===== src/rtl/ppa_pipe_adder.sv =====
// Pipelined Kogge-Stone adder/subtractor with valid/ready handshakes on both sides.
// The prefix levels are spread over STAGES register boundaries, and the last boundary drives the outputs.
module ppa_pipe_adder #(
  parameter int WIDTH  = 32,
  parameter int STAGES = 2
) (
  input  logic             clk,
  input  logic             rst_n,
  input  logic             in_valid,
  output logic             in_ready,
  input  logic [WIDTH-1:0] a,
  input  logic [WIDTH-1:0] b,
  input  logic             cin,
  input  logic             sub,
  output logic             out_valid,
  input  logic             out_ready,
  output logic [WIDTH-1:0] sum,
  output logic             cout,
  output logic             ovf,
  output logic             zero
);

  localparam int LVLS = $clog2(WIDTH);

  // Carry-in is folded into bit 0's generate, so g[i] after the full tree is the carry into bit i+1.
  typedef struct packed {
    logic [WIDTH-1:0] g;
    logic [WIDTH-1:0] pg;
    logic [WIDTH-1:0] p0;
    logic             c0;
  } pre_t;

  typedef struct packed {
    logic [WIDTH-1:0] sum;
    logic             cout;
    logic             ovf;
    logic             zero;
  } res_t;

  function automatic pre_t init_pg(input logic [WIDTH-1:0] a_i, input logic [WIDTH-1:0] b_i,
                                   input logic cin_i, input logic sub_i);
    logic [WIDTH-1:0] b_eff;
    pre_t             x;
    b_eff  = sub_i ? ~b_i : b_i;
    x.c0   = sub_i | cin_i;
    x.p0   = a_i ^ b_eff;
    x.g    = a_i & b_eff;
    x.pg   = x.p0;
    x.g[0] = x.g[0] | (x.p0[0] & x.c0);
    return x;
  endfunction

  function automatic pre_t prefix_level(input pre_t x, input int lvl);
    pre_t nxt;
    nxt = x;
    for (int i = (1 << lvl); i < WIDTH; i++) begin
      nxt.g[i]  = x.g[i] | (x.pg[i] & x.g[i-(1<<lvl)]);
      nxt.pg[i] = x.pg[i] & x.pg[i-(1<<lvl)];
    end
    return nxt;
  endfunction

  function automatic pre_t prefix_span(input pre_t x, input int lo, input int hi);
    pre_t cur;
    cur = x;
    for (int l = 0; l < LVLS; l++) begin
      if (l >= lo && l < hi) cur = prefix_level(cur, l);
    end
    return cur;
  endfunction

  function automatic res_t finish_span(input pre_t x, input int lo);
    pre_t             cur;
    logic [WIDTH-1:0] carry;
    res_t             r;
    cur = x;
    for (int l = 0; l < LVLS; l++) begin
      if (l >= lo) cur = prefix_level(cur, l);
    end
    carry  = {cur.g[WIDTH-2:0], cur.c0};
    r.sum  = cur.p0 ^ carry;
    r.cout = cur.g[WIDTH-1];
    r.ovf  = cur.g[WIDTH-1] ^ cur.g[WIDTH-2];
    r.zero = ~|r.sum;
    return r;
  endfunction

  // First prefix level of segment k (between boundary k-1 and k): an even ceil-split of LVLS over STAGES-1.
  function automatic int seg_lo(input int k);
    return ((k - 1) * LVLS + (STAGES - 2)) / (STAGES - 1);
  endfunction

  logic              advance;
  logic [STAGES-1:0] vld_q, vld_d;
  res_t              res_q, res_d;

  assign advance   = ~out_valid | out_ready;
  assign in_ready  = advance;
  assign out_valid = vld_q[STAGES-1];
  assign sum       = res_q.sum;
  assign cout      = res_q.cout;
  assign ovf       = res_q.ovf;
  assign zero      = res_q.zero;

  // NOTE: every combinational output gets a default first so no path leaves it unassigned (no latch).
  always_comb begin
    vld_d = vld_q;
    if (advance) begin
      vld_d[0] = in_valid;
      for (int k = 1; k < STAGES; k++) vld_d[k] = vld_q[k-1];
    end
  end

  generate
    if (STAGES == 1) begin : g_single
      always_comb begin
        res_d = res_q;
        if (advance) res_d = finish_span(init_pg(a, b, cin, sub), 0);
      end
    end else begin : g_multi
      pre_t pre_q [STAGES-1];
      pre_t pre_d [STAGES-1];

      always_comb begin
        for (int k = 0; k < STAGES - 1; k++) pre_d[k] = pre_q[k];
        res_d = res_q;
        if (advance) begin
          pre_d[0] = init_pg(a, b, cin, sub);
          for (int k = 1; k < STAGES - 1; k++)
            pre_d[k] = prefix_span(pre_q[k-1], seg_lo(k), seg_lo(k + 1));
          res_d = finish_span(pre_q[STAGES-2], seg_lo(STAGES - 1));
        end
      end

      // NOTE: internal datapath flops carry no reset; their contents are ignored until a valid bit follows them.
      always_ff @(posedge clk) begin
        for (int k = 0; k < STAGES - 1; k++) pre_q[k] <= pre_d[k];
      end
    end
  endgenerate

  // NOTE: sequential state uses non-blocking assignments so every flop samples pre-edge values.
  always_ff @(posedge clk or negedge rst_n) begin
    if (!rst_n) begin
      vld_q <= '0;
      res_q <= '0;
    end else begin
      vld_q <= vld_d;
      res_q <= res_d;
    end
  end

endmodule

===== config.mk =====
export PLATFORM = asap7
export DESIGN_NAME = ppa_pipe_adder
export DESIGN_NICKNAME = d
export VERILOG_FILES = /design/src/rtl/ppa_pipe_adder.sv
export SDC_FILE = /design/constraint.sdc
export NUM_CORES = 1
export LEC_CHECK = 0
export BUFFER_PORTS_ARGS = -buffer_cell BUFx2_ASAP7_75t_R
export CAP_MARGIN = 40
export CORE_MARGIN = 2.5
export CORE_UTILIZATION = 30
export CORNER = TC
export CTS_CLUSTER_SIZE = 16
export DETAILED_ROUTE_END_ITERATION = 8
export PLACE_DENSITY = 0.55
export SETUP_SLACK_MARGIN = 2.0
export SLEW_MARGIN = 10
export SYNTH_ARGS = -nofsm -noshare
export SYNTH_HDL_FRONTEND = slang
export SYNTH_SLANG_ARGS = --single-unit

===== constraint.sdc =====
# times in ps, capacitances in fF
create_clock -name clk -period 942 [get_ports clk]
set_input_delay 141.3 -clock clk [delete_from_list [all_inputs] [get_ports clk]]
set_output_delay 141.3 -clock clk [all_outputs]
set_load 5 [all_outputs]

==> impl_results.md, run 1 <==
* Worst setup SP type: flip-flop
* Primary FF master, synth: DFFHQNx1
* Starting density of the core at just over 30%
* GP Congestion at 0.522
* N_diodes at 0
* PwrDens at slightly above 5000 mW/mm²
* Reg clk slew, reported paths at 31 ps
* First-pass DRT Iterations at 4
* Critical Path End: zero
* Gr ovfl total at 0
* CP Launch Point: g_multi.pre_q[0][38]
* Max Slew Vio Count at 0
* Slew @ Worst Pin at about 190 ps
* Most frequent cells after synthesis: AO21x1 (87), INVx1 (78), XOR2x2 (74)
* Post-synthesis area per instance at 0.132 µm²
* Row cnt at 64
* Antenna viol nets, final at 0
* Status: finished, final reports clean
* Final-report hold violation count at 0
* Fin crit period at about 460 ps
* Synth cell types at 41
* Via count at 6260
* RSZ-0062 raised after global routing: no
* Root Buffer Master: BUFx4
* Leading area contributor after synthesis: DFFHQNx1
* Max_cap viols at 0
* Pleak at approximately 0.079 µW
* Fin Clk Skew at 4.52 ps
* Syn-to-layout area delta at 14.4%
* CTS Hold Buffers Added at 0
* Die Height at roughly 23 µm
* Post-synthesis sequential area ratio at 35.5%
* Final cell count without fillers at 958
* CTS Buf Count at 9
* Post-synth top area share at around 20%
* Later-pin clock latency in the skew report at 68 ps
* Async SR Flop Fraction at 36.3%
* Slew HR at 41.4%
* Final setup violation count at 0
* FF+latch count, synth at 102
* Setup TNS at 0 ps
* Port Buf Inserts at ~110
* Final nets at 895
* R2R Setup Slk at 486 ps
* Power, Total at 543 µW
* R2R Path End: zero
* CTS Buffer Depth at 2
* HPWL after DPL at around 1.7 mm
* Fin crit share at 48.4%
* Fraction of layout instances using a drive strength above 1 at 41.2%
* Initial DRC Count at approximately 140
* Inst Count DP at 940
* Synth top area cells: DFFHQNx1 (20%), DFFASRHQNx1 (15%), XOR2x2 (13%)
* Sum of routed wire length over all layers at 2.07 mm
* Crit end category: flip-flop
* Setup CP Type: flip-flop to flip-flop
* Most numerous cell in the Yosys netlist: AO21x1
* Largest net degree at the start of global routing at 41
* First-pass GRT wire length at 3.12 mm
* Vias in the first global route at a little under 6000
* Synthesized area at between 90 and 100 µm²
* Reg-to-Reg Start: g_multi.pre_q[0][38]
* Core area at between 300 and 400 µm²
* Worst vdd ir at around 970 µV
* H-tree depth at 3
* WP data arrival at 504 ps
* Wire per inst at about 2.2 µm
* Critical path fanouts, max at 10
* Drt drc at 0
* CTS tree: built
* Yosys Warn Count at 1
* Total track usage at 4.86%
* Vias per std cell at 6.53
* CTS-repair resized insts at 0
* TritonCTS Sinks at 102
* # Post-CTS Setup Buffers at 0
* Die width at 22.6 µm
* Post-Synthesis Cells at 705
* FF-to-FF path depth at 9
* Hold/Removal Path Class: flip-flop to flip-flop
* Fmax at 2200 MHz
* Die area at 510 µm²
* Io pins at approximately 110
* CP Data Required Time at 990 ps
## stage by stage
step / utilization (%) / setup slack (ps) / hold WS (ps) / instance area [µm²]
5_1_grt: 35.1 / 472 / 57.8 / 106
4_1_cts: 35.0 / 371 / 56.3 / 106
6_report: 35.1 / 486 / 54.5 / 106
3_3_place_gp: 34.0 / 366 / 56.7 / 103
2_1_floorplan: - / 484 / 52.4 / 94.3
3_5_place_dp: 34.2 / 360 / 57.4 / 104
## cells by family (layout without fill, tap and decap cells)
kind of cell    after synthesis  after routing  synth area share [%]
flops                       102            102                  35.5
xor+xnor                     94             94                  16.3
buf+inv                     117            206                  7.07
compound gates              207            207                  23.1
other cells                   1             37                0.0471
simple gates                184            184                  17.9
## sequential cells by signal, indices dropped and copies added, names as in the netlist
register and flops:
vld_q 2, sum 32, cout 1, g_multi.pre_q 65, ovf 1, zero 1
## critical path, cell delays in order (launching register included)
cell	delay (ps)
DFFHQNx1	90
OR4x1	55
OA221x2	38
OA211x2	38
OAI21x1	16
XNOR2x2	38
OR5x1	48
OR5x1	43
OR5x1	50
OAI22x1	16
## report_power, final
part	switching [µW]	total (µW)	internal (µW)	leakage, µW
logic	124	248	123	0.0542
registers	36.8	211	174	0.0215
clock network	44.0	84.1	40.1	0.00279
total	205	543	338	0.0785
## layer usage
metal | up-vias | wire (µm) | GRT usage [%]
M1 | 2537 | - | -
M2 | 3407 | 965 | 12.2
M3 | 252 | 794 | 7.53
M4 | 62 | 188 | 2.04
M5 | 2 | 124 | 2.33
M6 | 0 | 0 | 0
M7 | - | 0 | 0
## worst min-delay path by stage
stage / slack (ps) / start / depth (start not counted) / endpoint
2_1_floorplan: 52 / g_multi.pre_q[0][96] / 1 / g_multi.pre_q[0][96]
4_1_cts: 56 / zero / 1 / zero
3_5_place_dp: 57 / g_multi.pre_q[0][96] / 1 / g_multi.pre_q[0][96]
3_3_place_gp: 57 / g_multi.pre_q[0][96] / 1 / g_multi.pre_q[0][96]
6_report: 55 / g_multi.pre_q[0][96] / 1 / g_multi.pre_q[0][96]
5_1_grt: 58 / vld_q[0] / 1 / vld_q[1]
## cells in the final DEF (no fill, tap or decap), types with 2 or more instances in the layout
| cell type | netlist | final |
|---|---|---|
| AO221x2 | 2 | 2 |
| AND2x2 | 17 | 17 |
| AND3x1 | 40 | 40 |
| BUFx4 | 0 | 9 |
| BUFx16f | 0 | 2 |
| OR4x1 | 9 | 9 |
| DFFHQNx1 | 65 | 65 |
| OAI21x1 | 21 | 21 |
| BUFx6f | 2 | 2 |
| BUFx10 | 0 | 2 |
| BUFx2 | 30 | 108 |
| NOR2x1 | 41 | 41 |
| AOI21x1 | 4 | 4 |
| OR3x1 | 17 | 17 |
| OR2x2 | 18 | 18 |
| XNOR2x2 | 18 | 18 |
| XOR2x2 | 74 | 74 |
| OA21x2 | 72 | 72 |
| DFFASRHQNx1 | 37 | 37 |
| OA211x2 | 7 | 7 |
| INVx1 | 78 | 77 |
| NOR3x1 | 2 | 2 |
| NAND2x1 | 32 | 32 |
| BUFx3 | 5 | 2 |
| TIEHIx1 | 1 | 37 |
| AO221x1 | 4 | 4 |
| OAI22x1 | 2 | 2 |
| AO21x1 | 87 | 87 |
| OR5x1 | 4 | 4 |
## cell type report
| type | instances | area (µm²) |
|---|---|---|
| multi-input combinational | 485 | 53.2 |
| tie | 37 | 1.62 |
| sequential | 102 | 33.0 |
| fill | 1521 | 196 |
| tap | 128 | 3.73 |
| inverter | 78 | 3.44 |
| timing repair buffer | 112 | 8.84 |
| clock buffer | 14 | 1.91 |
| clock inverter | 2 | 0.408 |
Note: power is estimated with default switching activity, not from simulation.
==> run 2: changes to the inputs <==
Clock period 942 ps to 450 ps, I/O delays scaled along.
==> impl_results.md, run 2 (synthesis gave the netlist of run 1 again) <==
* Combinational power share at 47.5%
* Reg area at 33.0 µm²
* CTS Buffer Depth at 2
* CP Data Required Time at 498 ps
* DP Worst Slack at 7.15 ps
* Slew HR at between 40 and 50%
* Via count at 6216
* Slew @ Worst Pin at 175 ps
* TritonCTS Sinks at 102
* Starting density of the core at 30.7%
* Sum of routed wire length over all layers at 2.07 mm
* HPWL after DPL at 1.66 mm
* Worst setup SP type: flip-flop
* Worst vdd ir at 1840 µV
* Drt drc at 0
* Register share of total power at 38.1%
* Sw Pwr at about 430 µW
* WHS at 18.3 ps
* Pleak at 0.0794 µW
* Max_cap viols at 0
* Max FFs per register at 65
* Vias per std cell at 6.38
* WP data arrival at 485 ps
* Setup CP Type: flip-flop to flip-flop
* CTS tree: built
* Fin crit share at 97.3%
* H-tree depth at 3
* GP Congestion at 0.531
* First-pass DRT Iterations at 3
* Hold/Removal Path Class: primary input to flip-flop
* Placed Area at around 100 µm²
* Antenna viol nets, final at 0
* Io pins at about 110
* CTS Buf Count at 9
* Design Area, Final at 107 µm²
* Fmax at 2280 MHz
* Fraction of layout instances using a drive strength above 1 at 42.7%
* Internal power at 705 µW
* Final nets at 912
* Crit end category: flip-flop
* Worst setup margin at 12.3 ps
* N_diodes at 0
* Final-report hold violation count at 0
* First-pass GRT wire length at ~3.2 mm
* Initial DRC Count at around 120
* Setup TNS at 0 ps
* Gr ovfl total at 0
* Port Buf Inserts at 106
* PwrDens at 10600 mW/mm²
* Largest register by flop count: g_multi.pre_q
* RSZ-0062 raised after global routing: no
* Later-pin clock latency in the skew report at roughly 68 ps
* Die width at about 23 µm
* Max Slew Vio Count at 0
* Fill cells at 1525
* Root Buffer Master: BUFx4
* Largest net degree at the start of global routing at between 90 and 100
* Total track usage at 4.94%
* Most frequent cells in the layout: BUFx2 (107), AO21x1 (87), INVx1 (77)
* CTS Hold Buffers Added at 0
* Clock power share at between 10% and 20%
* Wire per inst at between 2 and 2.5 µm
* Fin crit period at 438 ps
* Fin Clk Skew at 4.86 ps
* Footprint of the multi-input gates at 53.2 µm²
* Status: finished, final reports clean
* Die area at 510 µm²
* Switching share of power at 37.8%
* Core area at 302 µm²
* Critical path fanouts, max at 7
* Syn-to-layout area delta at 15.2%
* Final setup violation count at 0
* Die Height at 22.6 µm
* Row cnt at 64
* Vias in the first global route at 5884
* Reg clk slew, reported paths at around 31 ps
* Most common cell after layout, fill and taps aside: BUFx2
[run 2: cell count changes in the layout (fill, tap and decap cells not counted), moves of 2 or more]
cell      previous run  this run
DFFHQNx1            65        62
BUFx6f               2         4
INVx3                1         3
BUFx3                2        19
BUFx16f              2         0
DFFHQNx2             0         3
BUFx10               2         0
[run 2: layer usage]
metal | routed length (µm) | vias to the layer above | track usage (%)
M1 | - | 2571 | -
M2 | 923 | 3337 | 11.8
M3 | 797 | 249 | 7.88
M4 | 235 | 59 | 2.60
M5 | 114 | 0 | 2.22
M6 | 0 | 0 | 0
M7 | 0 | - | 0
[run 2: what timing repair did]
action                     4_1_cts  5_1_grt
setup buffers                    0        5
resized for setup                0        3
setup endpoints to repair        0        1
[run 2: path summary, 6_finish.rpt]
check | start | to | slack, ps | cells after the start
worst min-delay path | in_valid | vld_q[0] | 18 | 2
worst max register to register | g_multi.pre_q[0][36] | zero | 12 | 10
worst max-delay path | g_multi.pre_q[0][36] | zero | 12 | 10
worst min register to register | g_multi.pre_q[0][96] | g_multi.pre_q[0][96] | 55 | 1
max in group asynchronous | rst_n | zero | 384 | 1
min in group asynchronous | rst_n | sum[6] | 22 | 1
[run 2: critical path, stage by stage (launching register included)]
cell and delay, ps:
DFFHQNx2 81, BUFx3 28, NOR2x1 9, AO21x1 22
XNOR2x2 37, OR4x1 36, OR4x1 42, OR5x1 48
OR5x1 47, OR5x1 49, OAI22x1 17
[run 2: stage by stage]
| stage | power, µW | std cells | util [%] |
|---|---|---|---|
| floorplan | 873 | 741 | - |
| global placement | 984 | 954 | 34.6 |
| detailed placement | 986 | 954 | 34.6 |
| CTS | 1140 | 970 | 35.2 |
| global route | 1180 | 975 | 35.4 |
| finish | 1130 | 975 | 35.4 |
[run 2: power by group through the flow]
| stage | combinational, µW | clock [µW] | sequential, µW |
|---|---|---|---|
| 3_5_place_dp | 542 | 0 | 444 |
| 5_1_grt | 571 | 174 | 439 |
| 3_3_place_gp | 541 | 0 | 443 |
| 2_1_floorplan | 448 | 0 | 425 |
| 4_1_cts | 543 | 167 | 433 |
| 6_report | 538 | 163 | 432 |
[run 2: area by class of cell]
class	instances	share of cell area [%]
clock buffer	12	1.50
clock inverter	4	0.300
inverter	78	3.22
multi-input combinational	485	49.8
sequential	102	30.9
tap	128	3.49
tie	37	1.51
timing repair buffer	129	9.33
==> run 3: changes to the inputs <==
--- a/config.mk
+++ b/config.mk
@@ -12,5 +12,6 @@
 export CORNER = TC
+export CTS_BUF_LIST = BUFx4_ASAP7_75t_R
 export CTS_CLUSTER_SIZE = 16
 export DETAILED_ROUTE_END_ITERATION = 8
-export PLACE_DENSITY = 0.55
+export PLACE_DENSITY = 0.54
 export SETUP_SLACK_MARGIN = 2.0
--- a/constraint.sdc
+++ b/constraint.sdc
@@ -4,2 +4,2 @@
 set_output_delay 67.5 -clock clk [all_outputs]
-set_load 5 [all_outputs]
+set_load 1 [all_outputs]
==> impl_results.md, run 3 (synthesis gave the netlist of run 1 again) <==
* Sum of routed wire length over all layers at 2.05 mm
* Hold path depth at 2
* Largest register by flop count: g_multi.pre_q
* Fin crit period at 437 ps
* Die Height at roughly 23 µm
* HPWL after DPL at around 1.7 mm
* Fraction of layout instances using a drive strength above 1 at 42.6%
* Most common cell after layout, fill and taps aside: BUFx2
* Initial DRC Count at 139
* Final setup violation count at 0
* First-pass DRT Iterations at 2
* M3 wire length at 797 µm
* Setup CP Type: flip-flop to flip-flop
* Slew HR at 33.8%
* Core area at 302 µm²
* Top delay family on crit path: compound AO/OA/AOI/OAI gates
* Total track usage at 4.89%
* Pleak at 0.0785 µW
* CTS Buffer Depth at 2
* Final cell count without fillers at 977
* Die area at between 500 and 600 µm²
* Worst vdd ir at about 1700 µV
* Die width at 22.6 µm
* Buffers & Inverters on Critical Path at 1
* Setup TNS at 0 ps
* Slew @ Worst Pin at 212 ps
* Max_cap viols at 0
* Placed Area at 105 µm²
* Fin Clk Skew at 5.35 ps
* Fin crit share at between 90 and 100%
* Vias in the first global route at 5845
* Final Core Density at about a third
* CTS Buf Count at 9
* Port Buf Inserts at 106
* PwrDens at 9770 mW/mm²
* Critical path depth at 10
* H-tree depth at 3
* RSZ-0062 raised after global routing: no
* Antenna viol nets, final at 0
* Slowest CP cell: DFFHQNx1
* Max FFs per register at 65
* Critical path fanouts, max at 5
* WP data arrival at 485 ps
* Later-pin clock latency in the skew report at around 70 ps
* Drt drc at 0
* Fmax at about 2300 MHz
* CTS Hold Buffers Added at 0
* Worst setup SP type: flip-flop
* Wire per inst at 2.10 µm
* Max Slew Vio Count at 0
* CP dominant cell by count: OR5x1
* Row cnt at 64
* Final-report hold violation count at 0
* Reg clk slew, reported paths at 30 ps
* Largest net degree at the start of global routing at 99
* Status: finished, final reports clean
* M4 wire length at 213 µm
* Via count at 6175
* Fill cells at 1538
* Most frequent cells in the layout: BUFx2 (106), AO21x1 (87), INVx1 (77)
* Wire length on M2 at 948 µm
* Inst Count DP at 959
* GP Congestion at between 0.5 and 0.6
* Io pins at 107
* First-pass GRT wire length at 3.16 mm
* Gr ovfl total at 0
* Starting density of the core at 30.7%
* Design Area, Final at approximately 110 µm²
* Crit end category: flip-flop
* FF-to-FF path depth at 10
* Vias per std cell at 6.32
* CP Data Required Time at around 500 ps
* CTS tree: built
* Top sig layer: M5
* CP max stage delay at 75 ps
* Hold/Removal Path Class: primary input to flip-flop
* Final nets at slightly above 900
* Syn-to-layout area delta at 14.7%
* N_diodes at 0
* Crit path cell chain: BUFx3 -> OA21x2 -> OA221x2 -> OA211x2 -> OAI21x1 -> XNOR2x2 -> OR5x1 -> OR5x1 -> OR5x1 -> OAI22x1
* Root Buffer Master: BUFx4
* TritonCTS Sinks at 102
-- run 3: changes by cell type in the layout (fill, tap and decap cells not counted), sizes merged --
cell	before	now
BUF	141	142
INV	82	83
-- run 3: final timing paths --
kind | startpoint | end | slack (ps)
worst min register to register | g_multi.pre_q[0][96] | g_multi.pre_q[0][96] | 55
worst max-delay path | g_multi.pre_q[0][36] | zero | 13
worst min-delay path | in_valid | vld_q[0] | 19
min in group asynchronous | rst_n | sum[8] | 22
worst max register to register | g_multi.pre_q[0][36] | zero | 13
max in group asynchronous | rst_n | ovf | 386
-- run 3: metrics by stage --
step	hold slack, ps	setup slack, ps	total power [µW]
4_1_cts	15.8	4.56	1050
6_report	18.8	13.1	1040
5_1_grt	14.1	2.32	1090
3_5_place_dp	57.7	6.91	924
2_1_floorplan	46.3	26.8	810
3_3_place_gp	56.6	10.0	923
-- run 3: what timing repair did --
action / 4_1_cts / 5_1_grt
setup buffers: 0 / 2
endpoints found under the setup margin: 0 / 1
gates resized for setup: 0 / 1
-- run 3: power by group --
part           internal [µW]  total [µW]  switching, µW  leakage [µW]
clock network           47.5         134           86.2       0.00162
registers                365         431           66.0        0.0216
logic                    267         475            209        0.0552
-- run 3: layer usage --
metal / vias to the layer above / global-route usage, %
M1: 2576 / -
M2: 3301 / 12.1
M3: 245 / 7.84
M4: 53 / 2.41
M5: 0 / 1.89
M6: 0 / 0
M7: - / 0
-- run 3: final cells by class --
| type | instances | area [µm²] | share of cell area (%) |
|---|---|---|---|
| sequential | 102 | 33.0 | 31.0 |
| tap | 128 | 3.73 | 3.51 |
| timing repair buffer | 131 | 10.0 | 9.42 |
| multi-input combinational | 485 | 53.2 | 50.0 |
| tie | 37 | 1.62 | 1.52 |
| clock buffer | 11 | 1.12 | 1.05 |
| inverter | 78 | 3.44 | 3.23 |
| clock inverter | 5 | 0.321 | 0.301 |
-- run 3: worst register-to-register path, stage delays in order, from the launching register on --
cell	delay, ps
DFFHQNx1	75
BUFx3	32
OA21x2	27
OA221x2	40
OA211x2	38
OAI21x1	17
XNOR2x2	38
OR5x1	47
OR5x1	40
OR5x1	48
OAI22x1	16
